## src/rtl/inst_fetch.sv

```systemverilog
// -----------------------------------------------------------------------------
// inst_fetch
//
// Instruction-fetch stage. Owns the program counter. Issues word reads to a
// multi-cycle instruction ROM over a simple cs/addr/dout/stall handshake, and
// hands {pc, inst} to the decode stage through a registered IF/ID slot. A
// one-entry buffer covers the case where a fetch completes while decode is
// still holding the previous instruction. Branch/jump redirects discard any
// fetched work, including a ROM read that is still in flight.
//
// Parameters
//   RESET_PC      byte address fetched first after reset
//
// Ports
//   clk           clock, all state updates on the rising edge
//   rst           asynchronous, active-high reset
//   mem_cs        ROM chip select, held high for a whole request
//   mem_addr      ROM word address, {2'b00, pc[31:2]}
//   mem_din       ROM read data, valid only when mem_cs & ~mem_stall
//   mem_stall     ROM busy; a request completes on the first cycle with
//                 mem_cs=1 and mem_stall=0
//   id_stall      decode cannot accept a new instruction this cycle
//   redirect      branch/jump taken, discard fetched work
//   redirect_pc   new PC, bits [1:0] are ignored
//   if_valid      if_pc/if_inst hold a valid instruction
//   if_pc         byte address of if_inst
//   if_inst       instruction word, zero whenever if_valid is low
//   stall_cycles  saturating count of cycles with mem_cs=1 and mem_stall=1
// -----------------------------------------------------------------------------
module inst_fetch #(
  parameter logic [31:0] RESET_PC = 32'h0000_0000
) (
  input  logic        clk,
  input  logic        rst,
  output logic        mem_cs,
  output logic [31:0] mem_addr,
  input  logic [31:0] mem_din,
  input  logic        mem_stall,
  input  logic        id_stall,
  input  logic        redirect,
  input  logic [31:0] redirect_pc,
  output logic        if_valid,
  output logic [31:0] if_pc,
  output logic [31:0] if_inst,
  output logic [31:0] stall_cycles
);

  // IDLE  : one chip-select-low cycle after reset
  // REQ   : a ROM request is outstanding (chip select high)
  // ABORT : one chip-select-low cycle after a redirect killed a request, so
  //         the ROM drops its partial access before the new address arrives
  // HOLD  : a completed word sits in the buffer behind a stalled decode slot
  typedef enum logic [1:0] {
    IDLE  = 2'd0,
    REQ   = 2'd1,
    ABORT = 2'd2,
    HOLD  = 2'd3
  } state_t;

  state_t      state_q;
  logic        memCs_q;
  logic [31:0] pc_q;
  logic        ifValid_q;
  logic [31:0] ifPc_q;
  logic [31:0] ifInst_q;
  logic [31:0] bufPc_q;
  logic [31:0] bufInst_q;
  logic [31:0] stallCnt_q;
  logic [31:0] stallCnt_d;

  logic        memDone;
  logic [31:0] pcPlus4;
  logic [31:0] targetPc;

  // A request completes on the first cycle the ROM is selected and not busy.
  // Redirect targets are always word aligned; the low two bits are dropped.
  // PC increment wraps silently at the top of the address space.
  assign memDone  = memCs_q & ~mem_stall;
  assign pcPlus4  = pc_q + 32'd4;
  assign targetPc = redirect_pc & 32'hFFFF_FFFC;

  assign mem_cs       = memCs_q;
  assign mem_addr     = {2'b00, pc_q[31:2]};
  assign if_valid     = ifValid_q;
  assign if_pc        = ifPc_q;
  assign if_inst      = ifInst_q;
  assign stall_cycles = stallCnt_q;

  // Fetch state machine. Chip select is a registered output that is raised on
  // every transition into REQ and lowered on every transition out of it, so it
  // never glitches and the address stays stable for the whole request because
  // the PC only moves on the edge that ends a request.
  //
  // In REQ a redirect wins over a completion arriving on the same edge: the
  // returned word belongs to the wrong path and is thrown away. A completion
  // refills the IF/ID slot directly whenever the slot is empty or is being
  // consumed on this edge; otherwise the word is parked in the buffer and the
  // machine stops fetching until decode drains the slot.
  //
  // Whenever the slot is invalidated, the address and data fields are cleared
  // too so decode never sees stale data on an invalid slot.
  always_ff @(posedge clk or posedge rst) begin
    if (rst) begin
      state_q   <= IDLE;
      memCs_q   <= 1'b0;
      pc_q      <= RESET_PC;
      ifValid_q <= 1'b0;
      ifPc_q    <= 32'h0;
      ifInst_q  <= 32'h0;
      bufPc_q   <= 32'h0;
      bufInst_q <= 32'h0;
    end else begin
      case (state_q)
        IDLE: begin
          if (redirect) begin
            pc_q <= targetPc;
          end
          state_q <= REQ;
          memCs_q <= 1'b1;
        end

        REQ: begin
          if (redirect) begin
            pc_q      <= targetPc;
            ifValid_q <= 1'b0;
            ifPc_q    <= 32'h0;
            ifInst_q  <= 32'h0;
            state_q   <= ABORT;
            memCs_q   <= 1'b0;
          end else if (memDone) begin
            if (!ifValid_q || !id_stall) begin
              ifValid_q <= 1'b1;
              ifPc_q    <= pc_q;
              ifInst_q  <= mem_din;
              pc_q      <= pcPlus4;
            end else begin
              bufPc_q   <= pc_q;
              bufInst_q <= mem_din;
              pc_q      <= pcPlus4;
              state_q   <= HOLD;
              memCs_q   <= 1'b0;
            end
          end else if (!id_stall) begin
            ifValid_q <= 1'b0;
            ifPc_q    <= 32'h0;
            ifInst_q  <= 32'h0;
          end
        end

        ABORT: begin
          if (redirect) begin
            pc_q <= targetPc;
          end
          state_q <= REQ;
          memCs_q <= 1'b1;
        end

        HOLD: begin
          if (redirect) begin
            pc_q      <= targetPc;
            ifValid_q <= 1'b0;
            ifPc_q    <= 32'h0;
            ifInst_q  <= 32'h0;
            bufPc_q   <= 32'h0;
            bufInst_q <= 32'h0;
            state_q   <= REQ;
            memCs_q   <= 1'b1;
          end else if (!id_stall) begin
            ifValid_q <= 1'b1;
            ifPc_q    <= bufPc_q;
            ifInst_q  <= bufInst_q;
            bufPc_q   <= 32'h0;
            bufInst_q <= 32'h0;
            state_q   <= REQ;
            memCs_q   <= 1'b1;
          end
        end

        default: begin
          state_q <= IDLE;
          memCs_q <= 1'b0;
        end
      endcase
    end
  end

  // ROM stall counter: counts busy cycles of outstanding requests and sticks
  // at all-ones instead of wrapping.
  always_comb begin
    stallCnt_d = stallCnt_q;
    if (memCs_q && mem_stall && (stallCnt_q != 32'hFFFF_FFFF)) begin
      stallCnt_d = stallCnt_q + 32'd1;
    end
  end

  // Stall counter register.
  always_ff @(posedge clk or posedge rst) begin
    if (rst) begin
      stallCnt_q <= 32'h0;
    end else begin
      stallCnt_q <= stallCnt_d;
    end
  end

endmodule

```

## config.mk

```make
export PLATFORM = ihp-sg13g2
export DESIGN_NAME = inst_fetch
export DESIGN_NICKNAME = d
export VERILOG_FILES = /design/src/rtl/inst_fetch.sv
export SDC_FILE = /design/constraint.sdc
export NUM_CORES = 1
export LEC_CHECK = 0
export BUFFER_PORTS_ARGS = -buffer_cell sg13g2_buf_2
export CORE_ASPECT_RATIO = 1.75
export CORE_MARGIN = 22
export CORE_UTILIZATION = 55
export DETAILED_ROUTE_END_ITERATION = 10
export PLACE_DENSITY = 0.79
export SYNTH_ARGS = -nofsm -noshare
export SYNTH_HDL_FRONTEND = slang
export SYNTH_SLANG_ARGS = --single-unit
```

## constraint.sdc

```tcl
create_clock -name clk -period 10.05 [get_ports clk]
set_input_delay 0.5025 -clock clk [delete_from_list [all_inputs] [get_ports clk]]
set_output_delay 0.5025 -clock clk [all_outputs]
set_load 0.02 [all_outputs]
```

## ihp-sg13g2_excerpts/config.mk

```make
# Some lines of ihp-sg13g2/config.mk
# The design's config.mk overrides what is set with ?=.
export DONT_USE_CELLS += \
sg13g2_lgcp_1 \
sg13g2_sighold \
sg13g2_slgcp_1 \
sg13g2_dfrbp_2
export IO_PLACER_V ?= Metal2
export IO_PLACER_H ?= Metal3
export MIN_ROUTING_LAYER    ?= Metal2
export MAX_ROUTING_LAYER    ?= Metal5
```

## ihp-sg13g2_excerpts/tech.lef

```lef
# Some lines of ihp-sg13g2/lef/sg13g2_tech.lef
LAYER Metal1
  TYPE ROUTING ;
  DIRECTION HORIZONTAL ;
  PITCH 0.42 ;
  WIDTH 0.16 ;
END Metal1
LAYER Metal2
  TYPE ROUTING ;
  DIRECTION VERTICAL ;
  PITCH 0.48 ;
  WIDTH 0.20 ;
END Metal2
LAYER Metal3
  TYPE ROUTING ;
  DIRECTION HORIZONTAL ;
  PITCH 0.42 ;
  WIDTH 0.20 ;
END Metal3
LAYER Metal4
  TYPE ROUTING ;
  DIRECTION VERTICAL ;
  PITCH 0.48 ;
  WIDTH 0.20 ;
END Metal4
LAYER Metal5
  TYPE ROUTING ;
  DIRECTION HORIZONTAL ;
  PITCH 0.42 ;
  WIDTH 0.20 ;
END Metal5
# Some lines of ihp-sg13g2/lef/sg13g2_stdcell.lef
SITE CoreSite
  CLASS CORE ;
  SIZE 0.48 BY 3.78 ;
END CoreSite
```

## ihp-sg13g2_excerpts/setRC.tcl

```tcl
# Some lines of ihp-sg13g2/setRC.tcl
# kohm/um and pF/um, for estimates until the routed wires are extracted.
set_layer_rc -layer Metal2 -resistance 2.53519E-03 -capacitance 1.69121E-04
set_layer_rc -layer Metal3 -resistance 1.54329E-03 -capacitance 1.82832E-04
set_layer_rc -layer Metal4 -resistance 6.31424E-04 -capacitance 1.66454E-04
set_layer_rc -layer Metal5 -resistance 6.84051E-04 -capacitance 8.57431E-05
set_wire_rc -signal -resistance 2.07259E-03 -capacitance 1.73072E-04
set_wire_rc -clock -resistance 2.48603E-03 -capacitance 1.44812E-04
```

## ihp-sg13g2_excerpts/cells.lib

```liberty
/* An excerpt, not the whole library; the values are those that the flow read. Cells: for some kinds
   of gate, the type with the most instances after synthesis (run 1). Some cells of the worst setup
   path after layout (run 1) are included. Delay tables are given for some arcs of that path, cut to
   the rows and columns near its slews and loads. Where several tables fit an arc's edges, the
   slowest sets its delay; tables that set no delay on this path are left out. The other tables are
   samples, cut to their first index points. Other cells, attributes and tables are omitted. */
/* ihp-sg13g2/lib/sg13g2_stdcell_typ_1p20V_25C.lib */
library (sg13g2_stdcell_typ_1p20V_25C) {
  delay_model : table_lookup;
  capacitive_load_unit (1,pf);
  leakage_power_unit : "1pW";
  time_unit : "1ns";
  voltage_unit : "1V";
  nom_temperature : 25;
  nom_voltage : 1.2;
  operating_conditions (sg13g2_stdcell_typ_1p20V_25C) {
    process : 1;
    temperature : 25;
    voltage : 1.2;
  }
  power_lut_template (POWER_7x7ds1) {
    variable_1 : input_transition_time;
    variable_2 : total_output_net_capacitance;
  }
  lu_table_template (TIMING_DELAY_7x7ds1) {
    variable_1 : input_net_transition;
    variable_2 : total_output_net_capacitance;
  }
  power_lut_template (passive_POWER_7x1ds1) {
    variable_1 : input_transition_time;
  }
  cell (sg13g2_a21o_1) {
    area : 12.7008;
    pin (X) {
      direction : "output";
      function : "((A1*A2)+B1)";
      timing () {
        related_pin : "B1";
        timing_sense : positive_unate;
        timing_type : combinational;
        when : "(A1 * !A2)";
        cell_rise (TIMING_DELAY_7x7ds1) {
          index_1 ("0.0186, 0.0966, 0.174");
          index_2 ("0.001, 0.0234");
          values ( \
            "0.0528939, 0.119182", \
            "0.0869486, 0.154797", \
            "0.1082, 0.178382" \
          );
        }
      }
    }
    pin (A1) {
      direction : "input";
      capacitance : 0.00271758;
    }
    pin (A2) {
      direction : "input";
      capacitance : 0.00280734;
    }
    pin (B1) {
      direction : "input";
      capacitance : 0.00263163;
    }
  }
  cell (sg13g2_a22oi_1) {
    area : 10.8486;
    cell_leakage_power : 138.865;
    pin (Y) {
      direction : "output";
      function : "!((A1*A2)+(B1*B2))";
    }
    pin (A1) {
      direction : "input";
      capacitance : 0.00310361;
    }
    pin (A2) {
      direction : "input";
      capacitance : 0.00309569;
    }
    pin (B1) {
      direction : "input";
      capacitance : 0.00303787;
    }
    pin (B2) {
      direction : "input";
      capacitance : 0.00301539;
    }
  }
  cell (sg13g2_buf_1) {
    area : 7.2576;
    cell_leakage_power : 110.317;
    pin (X) {
      direction : "output";
      function : "A";
    }
    pin (A) {
      direction : "input";
      capacitance : 0.00226339;
    }
  }
  cell (sg13g2_dfrbpq_1) {
    area : 48.9888;
    cell_leakage_power : 510.516;
    pin (Q) {
      direction : "output";
      function : "IQ";
      timing () {
        related_pin : "CLK";
        timing_sense : non_unate;
        timing_type : rising_edge;
        cell_rise (TIMING_DELAY_7x7ds1) {
          index_1 ("0.0186, 0.0966");
          index_2 ("0.0234, 0.039, 0.0648");
          values ( \
            "0.221556, 0.264872, 0.336742", \
            "0.259702, 0.303134, 0.374646" \
          );
        }
      }
    }
    pin (CLK) {
      direction : "input";
      capacitance : 0.00276968;
      internal_power () {
        rise_power (passive_POWER_7x1ds1) {
          index_1 ("0.0186, 0.0966, 0.174");
          values ( \
            "0.0110468, 0.0106605, 0.0106869" \
          );
        }
      }
    }
    pin (D) {
      direction : "input";
      capacitance : 0.00141962;
    }
    pin (RESET_B) {
      direction : "input";
      capacitance : 0.00508666;
    }
    ff (IQ,IQN) {
      clear : "RESET_B'";
      clocked_on : "CLK";
      next_state : "D";
    }
  }
  cell (sg13g2_nand2_1) {
    area : 7.2576;
    cell_leakage_power : 81.2456;
    pin (Y) {
      direction : "output";
      function : "!(A*B)";
      internal_power () {
        related_pin : "B";
        rise_power (POWER_7x7ds1) {
          index_1 ("0.0186, 0.0966");
          index_2 ("0.001, 0.0234, 0.039");
          values ( \
            "0.00191815, 0.00206323, 0.00203896", \
            "0.00176814, 0.00192937, 0.00193448" \
          );
        }
      }
    }
    pin (A) {
      direction : "input";
      capacitance : 0.00288593;
    }
    pin (B) {
      direction : "input";
      capacitance : 0.00297812;
    }
  }
  cell (sg13g2_nand2b_1) {
    area : 9.072;
    pin (Y) {
      direction : "output";
      function : "!(!A_N*B)";
      timing () {
        related_pin : "B";
        timing_sense : negative_unate;
        timing_type : combinational;
        cell_fall (TIMING_DELAY_7x7ds1) {
          index_1 ("0.174, 0.3294");
          index_2 ("0.001, 0.0234");
          values ( \
            "0.0754259, 0.198831", \
            "0.0940075, 0.24977" \
          );
        }
      }
    }
    pin (A_N) {
      direction : "input";
      capacitance : 0.00224218;
    }
    pin (B) {
      direction : "input";
      capacitance : 0.00302537;
    }
  }
  cell (sg13g2_nor3_1) {
    area : 9.072;
    pin (Y) {
      direction : "output";
      function : "!(A+B+C)";
      timing () {
        related_pin : "C";
        timing_sense : negative_unate;
        timing_type : combinational;
        cell_rise (TIMING_DELAY_7x7ds1) {
          index_1 ("0.0186, 0.0966, 0.174");
          index_2 ("0.001, 0.0234");
          values ( \
            "0.05497, 0.255903", \
            "0.079928, 0.28532", \
            "0.0963977, 0.315647" \
          );
        }
      }
    }
    pin (A) {
      direction : "input";
      capacitance : 0.00301098;
    }
    pin (B) {
      direction : "input";
      capacitance : 0.00302226;
    }
    pin (C) {
      direction : "input";
      capacitance : 0.00289876;
    }
  }
  cell (sg13g2_o21ai_1) {
    area : 9.072;
    cell_leakage_power : 126.64;
    pin (Y) {
      direction : "output";
      function : "!((A1+A2)*B1)";
      timing () {
        related_pin : "A2";
        timing_sense : negative_unate;
        timing_type : combinational;
        cell_fall (TIMING_DELAY_7x7ds1) {
          index_1 ("0.0186, 0.0966, 0.174, 0.3294");
          index_2 ("0.001, 0.0234");
          values ( \
            "0.0393224, 0.133673", \
            "0.0625656, 0.168741", \
            "0.0752713, 0.197652", \
            "0.0903018, 0.244209" \
          );
        }
      }
    }
    pin (A1) {
      direction : "input";
      capacitance : 0.00337155;
    }
    pin (A2) {
      direction : "input";
      capacitance : 0.0033406;
    }
    pin (B1) {
      direction : "input";
      capacitance : 0.00320963;
    }
  }
}
```

Cells and area after synthesis (run 1), for the excerpt's cell types
{"cell_type": "nand2_1", "count": 193, "area_um2": 1400.7}
{"cell_type": "dfrbpq_1", "count": 191, "area_um2": 9356.9}
{"cell_type": "o21ai_1", "count": 115, "area_um2": 1043.3}
{"cell_type": "buf_1", "count": 67, "area_um2": 486.3}
{"cell_type": "a22oi_1", "count": 64, "area_um2": 694.3}
{"cell_type": "nor3_1", "count": 46, "area_um2": 417.3}
{"cell_type": "a21o_1", "count": 33, "area_um2": 419.1}
{"cell_type": "nand2b_1", "count": 8, "area_um2": 72.6}
{"cell_type": "types not in the excerpt (24)", "count": 226, "area_um2": 2465.8}
{"cell_type": "all cells", "count": 943, "area_um2": 16356.2}

Worst setup path after layout (run 1), arc by arc
Loads are pin plus wire capacitance. Wire resistance can move a delay away from a plain table lookup.
{"block": "layout_path_start", "path_kind": "register -> register", "launch_clk_at_ns": 0.3681}
{"cell_type": "dfrbpq_1", "arc": "CLK->Q", "edge_in_out": "rise->rise", "input_wire_delay_ns": 0.0000, "input_transition_ns": 0.0277, "fanout": 7, "output_load_pF": 0.0430, "cell_delay_ns": 0.2803, "out_arrival_ns": 0.6484}
{"cell_type": "nand2b_1", "arc": "B->Y", "edge_in_out": "rise->fall", "input_wire_delay_ns": 0.0002, "input_transition_ns": 0.1793, "fanout": 5, "output_load_pF": 0.0233, "cell_delay_ns": 0.1998, "out_arrival_ns": 0.8484}
{"cell_type": "nor3_1", "arc": "C->Y", "edge_in_out": "fall->rise", "input_wire_delay_ns": 0.0001, "input_transition_ns": 0.1561, "fanout": 1, "output_load_pF": 0.0054, "cell_delay_ns": 0.1348, "out_arrival_ns": 0.9833}
{"cell_type": "o21ai_1", "arc": "A2->Y", "edge_in_out": "rise->fall", "input_wire_delay_ns": 0.0000, "input_transition_ns": 0.1219, "fanout": 3, "output_load_pF": 0.0172, "cell_delay_ns": 0.1470, "out_arrival_ns": 1.1303}
{"cell_type": "buf_1", "arc": "A->X", "edge_in_out": "fall->fall", "input_wire_delay_ns": 0.0002, "input_transition_ns": 0.1267, "fanout": 8, "output_load_pF": 0.0478, "cell_delay_ns": 0.2039, "out_arrival_ns": 1.3344}
{"cell_type": "buf_1", "arc": "A->X", "edge_in_out": "fall->fall", "input_wire_delay_ns": 0.0017, "input_transition_ns": 0.1530, "fanout": 8, "output_load_pF": 0.0360, "cell_delay_ns": 0.1854, "out_arrival_ns": 1.5216}
{"cell_type": "buf_1", "arc": "A->X", "edge_in_out": "fall->fall", "input_wire_delay_ns": 0.0006, "input_transition_ns": 0.1176, "fanout": 6, "output_load_pF": 0.0255, "cell_delay_ns": 0.1524, "out_arrival_ns": 1.6745}
{"cell_type": "buf_1", "arc": "A->X", "edge_in_out": "fall->fall", "input_wire_delay_ns": 0.0001, "input_transition_ns": 0.0856, "fanout": 4, "output_load_pF": 0.0175, "cell_delay_ns": 0.1224, "out_arrival_ns": 1.7970}
{"cell_type": "buf_1", "arc": "A->X", "edge_in_out": "fall->fall", "input_wire_delay_ns": 0.0002, "input_transition_ns": 0.0634, "fanout": 7, "output_load_pF": 0.0269, "cell_delay_ns": 0.1353, "out_arrival_ns": 1.9324}
{"cell_type": "nor3_1", "arc": "B->Y", "edge_in_out": "fall->rise", "input_wire_delay_ns": 0.0004, "input_transition_ns": 0.0895, "fanout": 1, "output_load_pF": 0.0053, "cell_delay_ns": 0.1327, "out_arrival_ns": 2.0655}
{"cell_type": "a21o_1", "arc": "B1->X", "edge_in_out": "rise->rise", "input_wire_delay_ns": 0.0001, "input_transition_ns": 0.1097, "fanout": 1, "output_load_pF": 0.0026, "cell_delay_ns": 0.0956, "out_arrival_ns": 2.1611}
{"block": "layout_capture", "t_arrival_ns": 2.1612, "required_time_ns": 10.3072, "path_slack_ns": 8.1461}

==> metrics, run 1 <==
status=finished with violations; failing checks=fanout limit; DRC=0; Layout Utilization=about two thirds; post-DP HPWL=around 28000 µm; largest area contributor in the netlist=dfrbpq_1; gpl congestion=0.564; Layout area overhead=20.9%; die height=between 200 and 300 µm; RR Endpoint=if_inst[18]$_DFFE_PP0P_; Hold WS=approximately 280 ps; maximum clock frequency=approximately 0.53 GHz; Cell variety after synth=32; DRT Wirelength=about 36000 µm; YS warnings=1; TritonCTS clock tree=built; RR Startpoint=mem_cs$_DFFE_PP0P_; Worst R2R Path Depth=10; Fin Setup TNS=0 ps; CTS resizes=0; max-fanout violation count=1; Gate Count Post-Synth=about 940; Fin Clk Skew=~8.9 ps; combinational share of power=between 10% and 20%; via count=around 7.9k; worst-path maximum fanout=8; Setup Fix Bufs, Post-CTS=0; nets@finish=1284; crit path buf inv count=5; critical path required time=10310 ps; Critical Path Most Common Cell=buf_1; FF/Latch Area=about 0.0094 mm²; slowest stage delay, CP=~280 ps; Hold Path End=if_pc[20]$_DFFE_PP0P_; Avg Inst Size Synth=17.3 µm²; delay-heaviest family, CP=buffers and inverters; TritonCTS Sinks=roughly 190; H-tree levels=5; DRT iter0 DRCs=440; sequential share of the synthesized area=roughly 57%; critical path's slowest cell=dfrbpq_1; WP data arrival=about 2200 ps; hold_buf cts=0; Max Cap Violations=0; clock buffer depth=3; Slew Viols, Final=0; Switching Share=between 20% and 30%; die width=174 µm; full die area=0.0475 mm²; antenna-violating nets left=0; top_reg_cell synth=dfrbpq_1; Seq pwr share=56.5%; Place WS=just under 8000 ps; Final period util=18.9%; CTS Root Cell=buf_8; peak supply drop=1.32 mV; power density over the cells=about 120 mW/mm²; clock network fraction of total power=a little under a third; Synth top area share=57.2%; Internal Pwr Total=0.00185 W; Site Rows=60; insertion delay to the later sink of the worst-skew pair=370 ps; first-pass GRT wire length=55200 µm; initial antenna violation count=0; Port Buffer Count=between 150 and 200; Slew headroom=~81%; DR WL/cell=29.5 µm; Setup WS post-layout=between 8000 and 9000 ps; share of layout cells above drive strength 1=just over 20%; vias in the first global route=7910; Congestion Overflow GR=0; Final setup viols=0; multi-input logic area=approximately 0.0063 mm²; Final min period=1900 ps; Tot Pwr=~0.0024 W; Pleak=~740 nW; io pins=~200; Pre-antenna DRT Iters=4; TritonCTS buffer count=49; fillers=between 1k and 1.5k; critical path class=reg -> reg; Initial Util=55.4%; Slew @ Worst Pin=about 470 ps; setup repair after global routing missed its margin=no; n_diodes=0; GRT Util Overall=between 10% and 20%; hold path startpoint=if_pc[20]$_DFFE_PP0P_; Net Switching=~0.00050 W; largest cells by area after synthesis=dfrbpq_1, nand2_1, o21ai_1; Cells on Worst Hold Path=2; Mapped Area=between 0.015 and 0.02 mm²; area of the core=0.0295 mm²; Worst Setup End Kind=flop; Seq cells post-synth=approximately 190; CTS clk-pin slew, worst paths=30 ps; worst min-delay path class=reg -> reg; Final Hold Vio Count=0; largest net degree at the start of global routing=17; reg-to-reg slack, setup=approximately 8100 ps; Vias/cell=about 6.5; CP cell instances=nand2b_1 > nor3_1 > o21ai_1 > buf_1 > buf_1 > buf_1 > buf_1 > buf_1 > nor3_1 > a21o_1; Tapcells=0; CP startpoint kind=flop
worst max-delay path by stage:
stage                             startpoint                        end  cells past startpoint  slack, ps
after CTS                 mem_cs$_DFFE_PP0P_       pc_q[25]$_DFFE_PP0P_                      5       8170
after global placement              redirect  bufInst_q[16]$_DFFE_PP0P_                     10       7890
after floorplan                          rst   bufInst_q[0]$_DFFE_PP0P_                      1       6100
after detailed placement            redirect  bufInst_q[13]$_DFFE_PP0P_                     10       7870
after global routing      mem_cs$_DFFE_PP0P_    if_inst[11]$_DFFE_PP0P_                     10       7970
final                     mem_cs$_DFFE_PP0P_    if_inst[18]$_DFFE_PP0P_                     10       8150
layout make-up:
class,count,share of cell area [%]
tie cells,2,0.0734
repair buffers,307,13.0
clock inverters,1,0.0275
flip-flops and latches,191,47.3
inverters,11,0.303
clock buffers,49,7.61
multi-input cells,653,31.6
logic make-up (layout without fill, tap and decap cells):
kind of cell	count (synthesis)	after routing	share of synthesized area (%)
other	1	2	0.0444
AND/OR/NAND/NOR	369	369	19.2
buffers and inverters	98	368	4.51
multiplexers	7	7	0.777
AO/OA/AOI/OAI	242	242	15.1
flip-flops	191	191	57.2
XOR/XNOR	35	35	3.11
cell usage in the layout, fill, tap and decap left out, types with 31 or more instances in the layout:
cell type,netlist,routed
a21o_1,33,33
nand2_1,193,193
buf_1,67,113
dfrbpq_1,191,191
a22oi_1,64,64
buf_2,18,194
nor2_1,31,31
buf_8,0,33
o21ai_1,115,115
nor3_1,46,46
registers in the layout, summed over array words and instances, names as in the netlist:
name,count
pc_q,30
bufPc_q,30
bufInst_q,32
stall_cycles,32
mem_cs,1
state_q,2
if_inst,32
if_valid,1
if_pc,31
worst register-to-register path: stages (launching register included):
cell,delay (ps)
dfrbpq_1,280
nand2b_1,200
nor3_1,130
o21ai_1,150
buf_1,200
buf_1,190
buf_1,150
buf_1,120
buf_1,140
nor3_1,130
a21o_1,100
power groups by stage:
stage | combinational (W) | clock (W) | sequential [W]
CTS | 0.000319 | 0.000712 | 0.00133
finish | 0.000317 | 0.000708 | 0.00133
global route | 0.000354 | 0.000744 | 0.00134
global placement | 0.000308 | 0 | 0.00133
floorplan | 0.000168 | 0 | 0.00136
detailed placement | 0.000317 | 0 | 0.00134
synth_stat cells, drive strengths merged (19+ instances only):
master,instances
xnor2,27
a21o,33
a21oi,21
dfrbpq,191
nor3,47
a22oi,64
and2,19
buf,87
nand2,193
o21ai,115
nor2,31
nand4,24
layer usage:
layer | vias to the layer above | global-route usage, % | wire length [µm]
Metal5 | - | 0 | 2
Metal4 | 2 | 0.155 | 1380
Metal3 | 215 | 15.0 | 15400
Metal2 | 3655 | 26.9 | 19100
Metal1 | 3986 | - | -
per-stage QoR:
step / area (µm²) / cells
CTS: 19800 / 1214
global placement: 18300 / 1164
detailed placement: 18300 / 1164
finish: 19800 / 1214
floorplan: 16400 / 944
global route: 19800 / 1214
Note: power is estimated with default switching activity, not from simulation.
==> inputs of run 2 (changes only) <==
--- a/config.mk
+++ b/config.mk
@@ -8,9 +8,9 @@
 export BUFFER_PORTS_ARGS = -buffer_cell sg13g2_buf_2
 export CORE_ASPECT_RATIO = 1.75
 export CORE_MARGIN = 22
-export CORE_UTILIZATION = 55
+export CORE_UTILIZATION = 50
 export DETAILED_ROUTE_END_ITERATION = 10
-export PLACE_DENSITY = 0.79
+export PLACE_DENSITY = 0.75
 export SYNTH_ARGS = -nofsm -noshare
 export SYNTH_HDL_FRONTEND = slang
 export SYNTH_SLANG_ARGS = --single-unit
==> constraint.sdc (replaced) <==
create_clock -name clk -period 1.66 [get_ports clk]
set_input_delay 0.083 -clock clk [delete_from_list [all_inputs] [get_ports clk]]
set_output_delay 0.083 -clock clk [all_outputs]
set_load 0.02 [all_outputs]
==> run 2 against run 1 <==
Net effect: the flow still finishes with violations (fanout limit); combinational power grew to 6.6 times the previous value; first-iteration DRC count shrank 0.91%; final cell count rose by 8.3%.
==> metrics, run 2 (synthesized netlist as in run 1, its figures left out) <==
die width=181 µm (+3.6%); Initial Util=50.4% (-5.1 points); critical path required time=1890 ps (-8420 ps); antenna-violating nets left=0 (unchanged); via count=8178 (+4.1%); Place WS=134 ps (-7740 ps); Congestion Overflow GR=0 (unchanged); area of the core=0.0325 mm² (+10%); GRT Util Overall=9.68% (-0.46 points); first-pass GRT wire length=57300 µm (+3.7%); TritonCTS buffer count=49 (unchanged); fillers=1547 (+8.3%); Final Hold Vio Count=0 (unchanged); DR WL/cell=28.3 µm (-4.0%); Port Buffer Count=194 (unchanged); Setup Fix Bufs, Post-CTS=0 (unchanged); worst min-delay path class=in -> reg; Tapcells=0 (unchanged); share of layout cells above drive strength 1=19.9% (-0.50 points); die height=283 µm (+4.1%); H-tree levels=5 (unchanged); Hold WS=36.9 ps (-243 ps); nets@finish=1385 (+7.9%); CTS clk-pin slew, worst paths=30 ps (about the same); CP startpoint kind=flop; slowest stage delay, CP=290 ps (about the same); commonest non-fill, non-tap cell in the layout=buf_2; Cells on Worst Hold Path=4 (+2); CP cell instances=nor2b_1 > nand4_1 > buf_1 > nor3_1 > a21oi_1 > a221oi_1; most frequent cells in the layout=buf_2, nand2_1, dfrbpq_1; Max Cap Violations=0 (unchanged); vias in the first global route=8191 (+3.6%); DRT Wirelength=37300 µm (+4.0%); max-fanout violation count=1 (unchanged); Fin Clk Skew=12.4 ps (+3.44 ps); status=finished with violations; io pins=199 (unchanged); initial antenna violation count=0 (unchanged); Critical Path Stages=6 (-4); Layout Utilization=65.2% (-1.9 points); crit path buf inv count=1 (-4); n_diodes=0 (unchanged); CTS Root Cell=buf_8; clock buffer depth=3 (unchanged); reg-to-reg slack, setup=130 ps (-8020 ps); dpl cell area=0.0186 mm² (+1.6%); FF/Latch Area=0.00936 mm² (unchanged); Design Area, Final=0.0212 mm² (+7.0%); Vias/cell=6.22 (-3.9%); DRC=0 (unchanged); Slew Viols, Final=0 (unchanged); Setup WS post-layout=130 ps (-8020 ps); Final min period=1530 ps (-374 ps); power density over the cells=681 mW/mm² (+470%); insertion delay to the later sink of the worst-skew pair=370 ps (about the same); largest net degree at the start of global routing=17 (unchanged); Fin Setup TNS=0 ps (unchanged); critical path class=reg -> reg; full die area=0.0512 mm² (+7.9%); failing checks=fanout limit; Worst R2R Path Depth=6 (-4); DRT iter0 DRCs=436 (-0.91%); Layout area overhead=29.3%; post-DP HPWL=28600 µm (+3.7%); setup repair after global routing missed its margin=no; worst-path maximum fanout=8 (unchanged); Pre-antenna DRT Iters=4 (unchanged); TritonCTS Sinks=191 (unchanged); Slew headroom=85.8% (+4.4 points); Final period util=92.2% (+73 points); Worst Setup End Kind=flop; maximum clock frequency=0.653 GHz (+24%); peak supply drop=20.3 mV (+1400%); delay-heaviest family, CP=simple AND/OR/NAND/NOR gates; TritonCTS clock tree=built; multi-input logic area=0.00626 mm² (about the same); Final setup viols=0 (unchanged); critical path's slowest cell=nor2b_1; Site Rows=63 (+5.0%); Slew @ Worst Pin=356 ps (-111 ps); Pleak=871 nW (+18%); WP data arrival=1760 ps (-400 ps); gpl congestion=0.551 (-2.4%)
## run 2: changes by cell type in the layout (fill, tap and decap cells not counted)
cell and delta:
buf_2 +10, buf_8 +1, buf_1 +23, inv_1 -1, inv_4 +1, dlygate4sd3_1 +66, nor2b_2 +1, buf_4 +1
nor2b_1 -1
## run 2: path summary, 6_finish.rpt
check,startpoint,to
hold reg to reg,if_pc[20]$_DFFE_PP0P_,if_pc[20]$_DFFE_PP0P_
max in group asynchronous,rst,if_inst[4]$_DFFE_PP0P_
min in group asynchronous,rst,pc_q[7]$_DFFE_PP0P_
setup reg to reg,state_q[0]$_DFFE_PP0P_,pc_q[25]$_DFFE_PP0P_
setup / recovery,state_q[0]$_DFFE_PP0P_,pc_q[25]$_DFFE_PP0P_
hold / removal,id_stall,mem_cs$_DFFE_PP0P_
## run 2: where the power goes
| part | total [W] | switching (W) | internal (W) |
|---|---|---|---|
| Clock | 0.00427 | 0.00141 | 0.00286 |
| Sequential | 0.00804 | 0.000410 | 0.00763 |
| Combinational | 0.00210 | 0.00126 | 0.000834 |
| Total | 0.0144 | 0.00308 | 0.0113 |
## run 2: tightest hold or removal path, stage by stage
cell and delay (ps):
buf_2 60, nand3b_1 40, a21oi_1 60, o21ai_1 90
## run 2: layout make-up
cell class	instances	share of cell area, %
inverters	11	0.309
clock buffers	49	7.11
flip-flops and latches	191	44.2
multi-input cells	653	29.6
tie cells	2	0.0686
clock inverters	1	0.0257
repair buffers	408	18.7
## run 2: what timing repair did
action	4_1_cts	5_1_grt
hold buffers	66	0
endpoints found under the hold margin	95	0
gates resized for setup	0	1
endpoints found under the setup margin	0	3
## run 2: routing by layer
metal	vias to the layer above	wire, µm	part of all wire (%)	global-route usage [%]
Metal1	4207	-	-	-
Metal2	3768	20700	55	26.1
Metal3	203	15400	41	13.8
Metal4	0	1230	3.3	0.255
Metal5	-	0	0	0
## run 2: through the flow
step | total power [W] | std cells
3_3_place_gp | 0.00999 | 1198
2_1_floorplan | 0.00921 | 944
6_report | 0.0144 | 1315
3_5_place_dp | 0.0101 | 1199
5_1_grt | 0.0149 | 1315
4_1_cts | 0.0145 | 1315
==> inputs of run 3 (changes only) <==
--- a/config.mk
+++ b/config.mk
@@ -11,6 +11,7 @@
 export CORE_UTILIZATION = 50
 export DETAILED_ROUTE_END_ITERATION = 10
 export PLACE_DENSITY = 0.75
+export SETUP_SLACK_MARGIN = 0.2
 export SYNTH_ARGS = -nofsm -noshare
 export SYNTH_HDL_FRONTEND = slang
 export SYNTH_SLANG_ARGS = --single-unit
==> run 3 against run 2 <==
Net effect: the run still ends with fanout limit unresolved; routed wire length rose by 0.43%; worst hold slack improved by 2.2 ps; fmax rose by 7.9%; clock skew fell by 0.98 ps; clock power barely moved; design area rose by 0.51%; critical path depth did not move; largest cell class unchanged; critical path type unchanged; via count barely moved; sequential share of layout area fell by 0.21 points; power barely moved; non-clock buffer count rose by 3; final cell count rose by 0.23%.
==> metrics, run 3 (synthesized netlist as in run 1, its figures left out) <==
nets@finish=1388 (+0.22%); critical path required time=1890 ps (about the same); worst min-delay path class=in -> reg; failing checks=fanout limit; critical path class=reg -> reg; io pins=199 (unchanged); most frequent cells in the layout=buf_2, nand2_1, dfrbpq_1; antenna-violating nets left=0 (unchanged); Fin Clk Skew=11.4 ps (-0.982 ps); Congestion Overflow GR=0 (unchanged); peak supply drop=20.3 mV (about the same); Initial Util=50.4% (unchanged); Final min period=1420 ps (-113 ps); Pre-antenna DRT Iters=5 (+1); DR WL/cell=28.4 µm (+0.20%); vias in the first global route=8203 (+0.15%); post-DP HPWL=28600 µm (unchanged); GRT Util Overall=9.70% (+0.019 points); commonest non-fill, non-tap cell in the layout=buf_2; reg-to-reg slack, setup=240 ps (+110 ps); Fin Setup TNS=0 ps (unchanged); Site Rows=63 (unchanged); critical path's slowest cell=dfrbpq_1; Max Cap Violations=0 (unchanged); WP data arrival=1650 ps (-110 ps); Pleak=867 nW (-0.53%); initial antenna violation count=0 (unchanged); worst-path maximum fanout=6 (-2); TritonCTS clock tree=built; power density over the cells=677 mW/mm² (-0.48%); die width=181 µm (unchanged); CP startpoint kind=flop; Layout area overhead=30.0%; die height=283 µm (unchanged); status=finished with violations; Tot Pwr=0.0144 W (about the same); DRT Wirelength=37400 µm (+0.43%); via count=8181 (+0.037%); Slew headroom=85.8% (about the same); fillers=1539 (-0.52%); full die area=0.0512 mm² (unchanged); DRT iter0 DRCs=469 (+7.6%); slowest stage delay, CP=250 ps (-40 ps); CP cell instances=and4_1 > buf_1 > nand2_1 > nor4_2 > a21oi_1 > a221oi_1; TritonCTS Sinks=191 (unchanged); first-pass GRT wire length=57400 µm (+0.23%); Final period util=85.4% (-6.8 points); maximum clock frequency=0.705 GHz (+7.9%); Slew Viols, Final=0 (unchanged); Worst Setup End Kind=flop; TritonCTS buffer count=49 (unchanged); Slew @ Worst Pin=357 ps (+0.837 ps); area of the core=0.0325 mm² (unchanged); Final setup viols=0 (unchanged); largest net degree at the start of global routing=17 (unchanged); gpl congestion=0.551 (unchanged); CTS clk-pin slew, worst paths=30 ps (about the same); n_diodes=0 (unchanged); Tapcells=0 (unchanged); Layout Utilization=65.5% (+0.33 points); insertion delay to the later sink of the worst-skew pair=370 ps (about the same); max-fanout violation count=1 (unchanged); clock buffer depth=3 (unchanged); H-tree levels=5 (unchanged); Port Buffer Count=194 (unchanged); setup repair after global routing missed its margin=yes; share of layout cells above drive strength 1=21.2% (+1.2 points); Vias/cell=6.21 (-0.19%); Final Hold Vio Count=0 (unchanged); DRC=0 (unchanged); CTS Root Cell=buf_8
## run 3: cell count changes in the layout (fill, tap and decap cells not counted), sizes merged
cell  delta
buf      +3
## run 3: cell type report
type,instances,area [µm²],share of cell area [%]
Sequential cell,191,9360,44.0
Tie cell,2,14.5,0.0683
Multi-Input combinational cell,653,6300,29.6
Clock buffer,49,1500,7.07
Clock inverter,1,5.44,0.0256
Timing Repair Buffer,411,4020,18.9
Inverter,11,65.3,0.307
## run 3: power by group
group	switching [W]	internal, W
clock	0.00140	0.00286
sequential	0.000410	0.00763
combinational	0.00126	0.000841
## run 3: per-stage QoR
step	cells	area [µm²]	hold WS (ps)	worst slack, ps
after floorplan	944	16400	182	308
after global placement	1198	18600	250	154
after detailed placement	1199	18600	251	134
after CTS	1315	21200	9.26	208
after global routing	1318	21300	42.0	143
final	1318	21300	39.1	242
## run 3: worst max-delay path, delay by kind of cell (launching register included)
kind            cells  cell delay [ps]
compound gates      2              250
buf+inv             1              120
simple gates        3              650
flops               1              250
## run 3: final timing paths
path | to | depth (start not counted) | startpoint
min | mem_cs$_DFFE_PP0P_ | 4 | id_stall
max | pc_q[31]$_DFFE_PP0P_ | 6 | pc_q[11]$_DFFE_PP0P_
max reg2reg | pc_q[31]$_DFFE_PP0P_ | 6 | pc_q[11]$_DFFE_PP0P_
min in group asynchronous | pc_q[7]$_DFFE_PP0P_ | 3 | rst
max in group asynchronous | if_inst[4]$_DFFE_PP0P_ | 5 | rst
min reg2reg | if_pc[20]$_DFFE_PP0P_ | 2 | if_pc[20]$_DFFE_PP0P_
## run 3: what timing repair did
item	CTS	global route
setup buffers	0	3
gates resized for setup	3	13
hold endpoints to repair	95	0
hold buffers	66	0
pin swaps	0	3
endpoints found under the setup margin	11	101
## run 3: metal layers
metal	track usage [%]	wire length (µm)	vias up
Metal3	13.9	15400	201
Metal5	0	6	-
Metal2	26.2	20800	3770
Metal1	-	-	4208
Metal4	0.299	1190	2
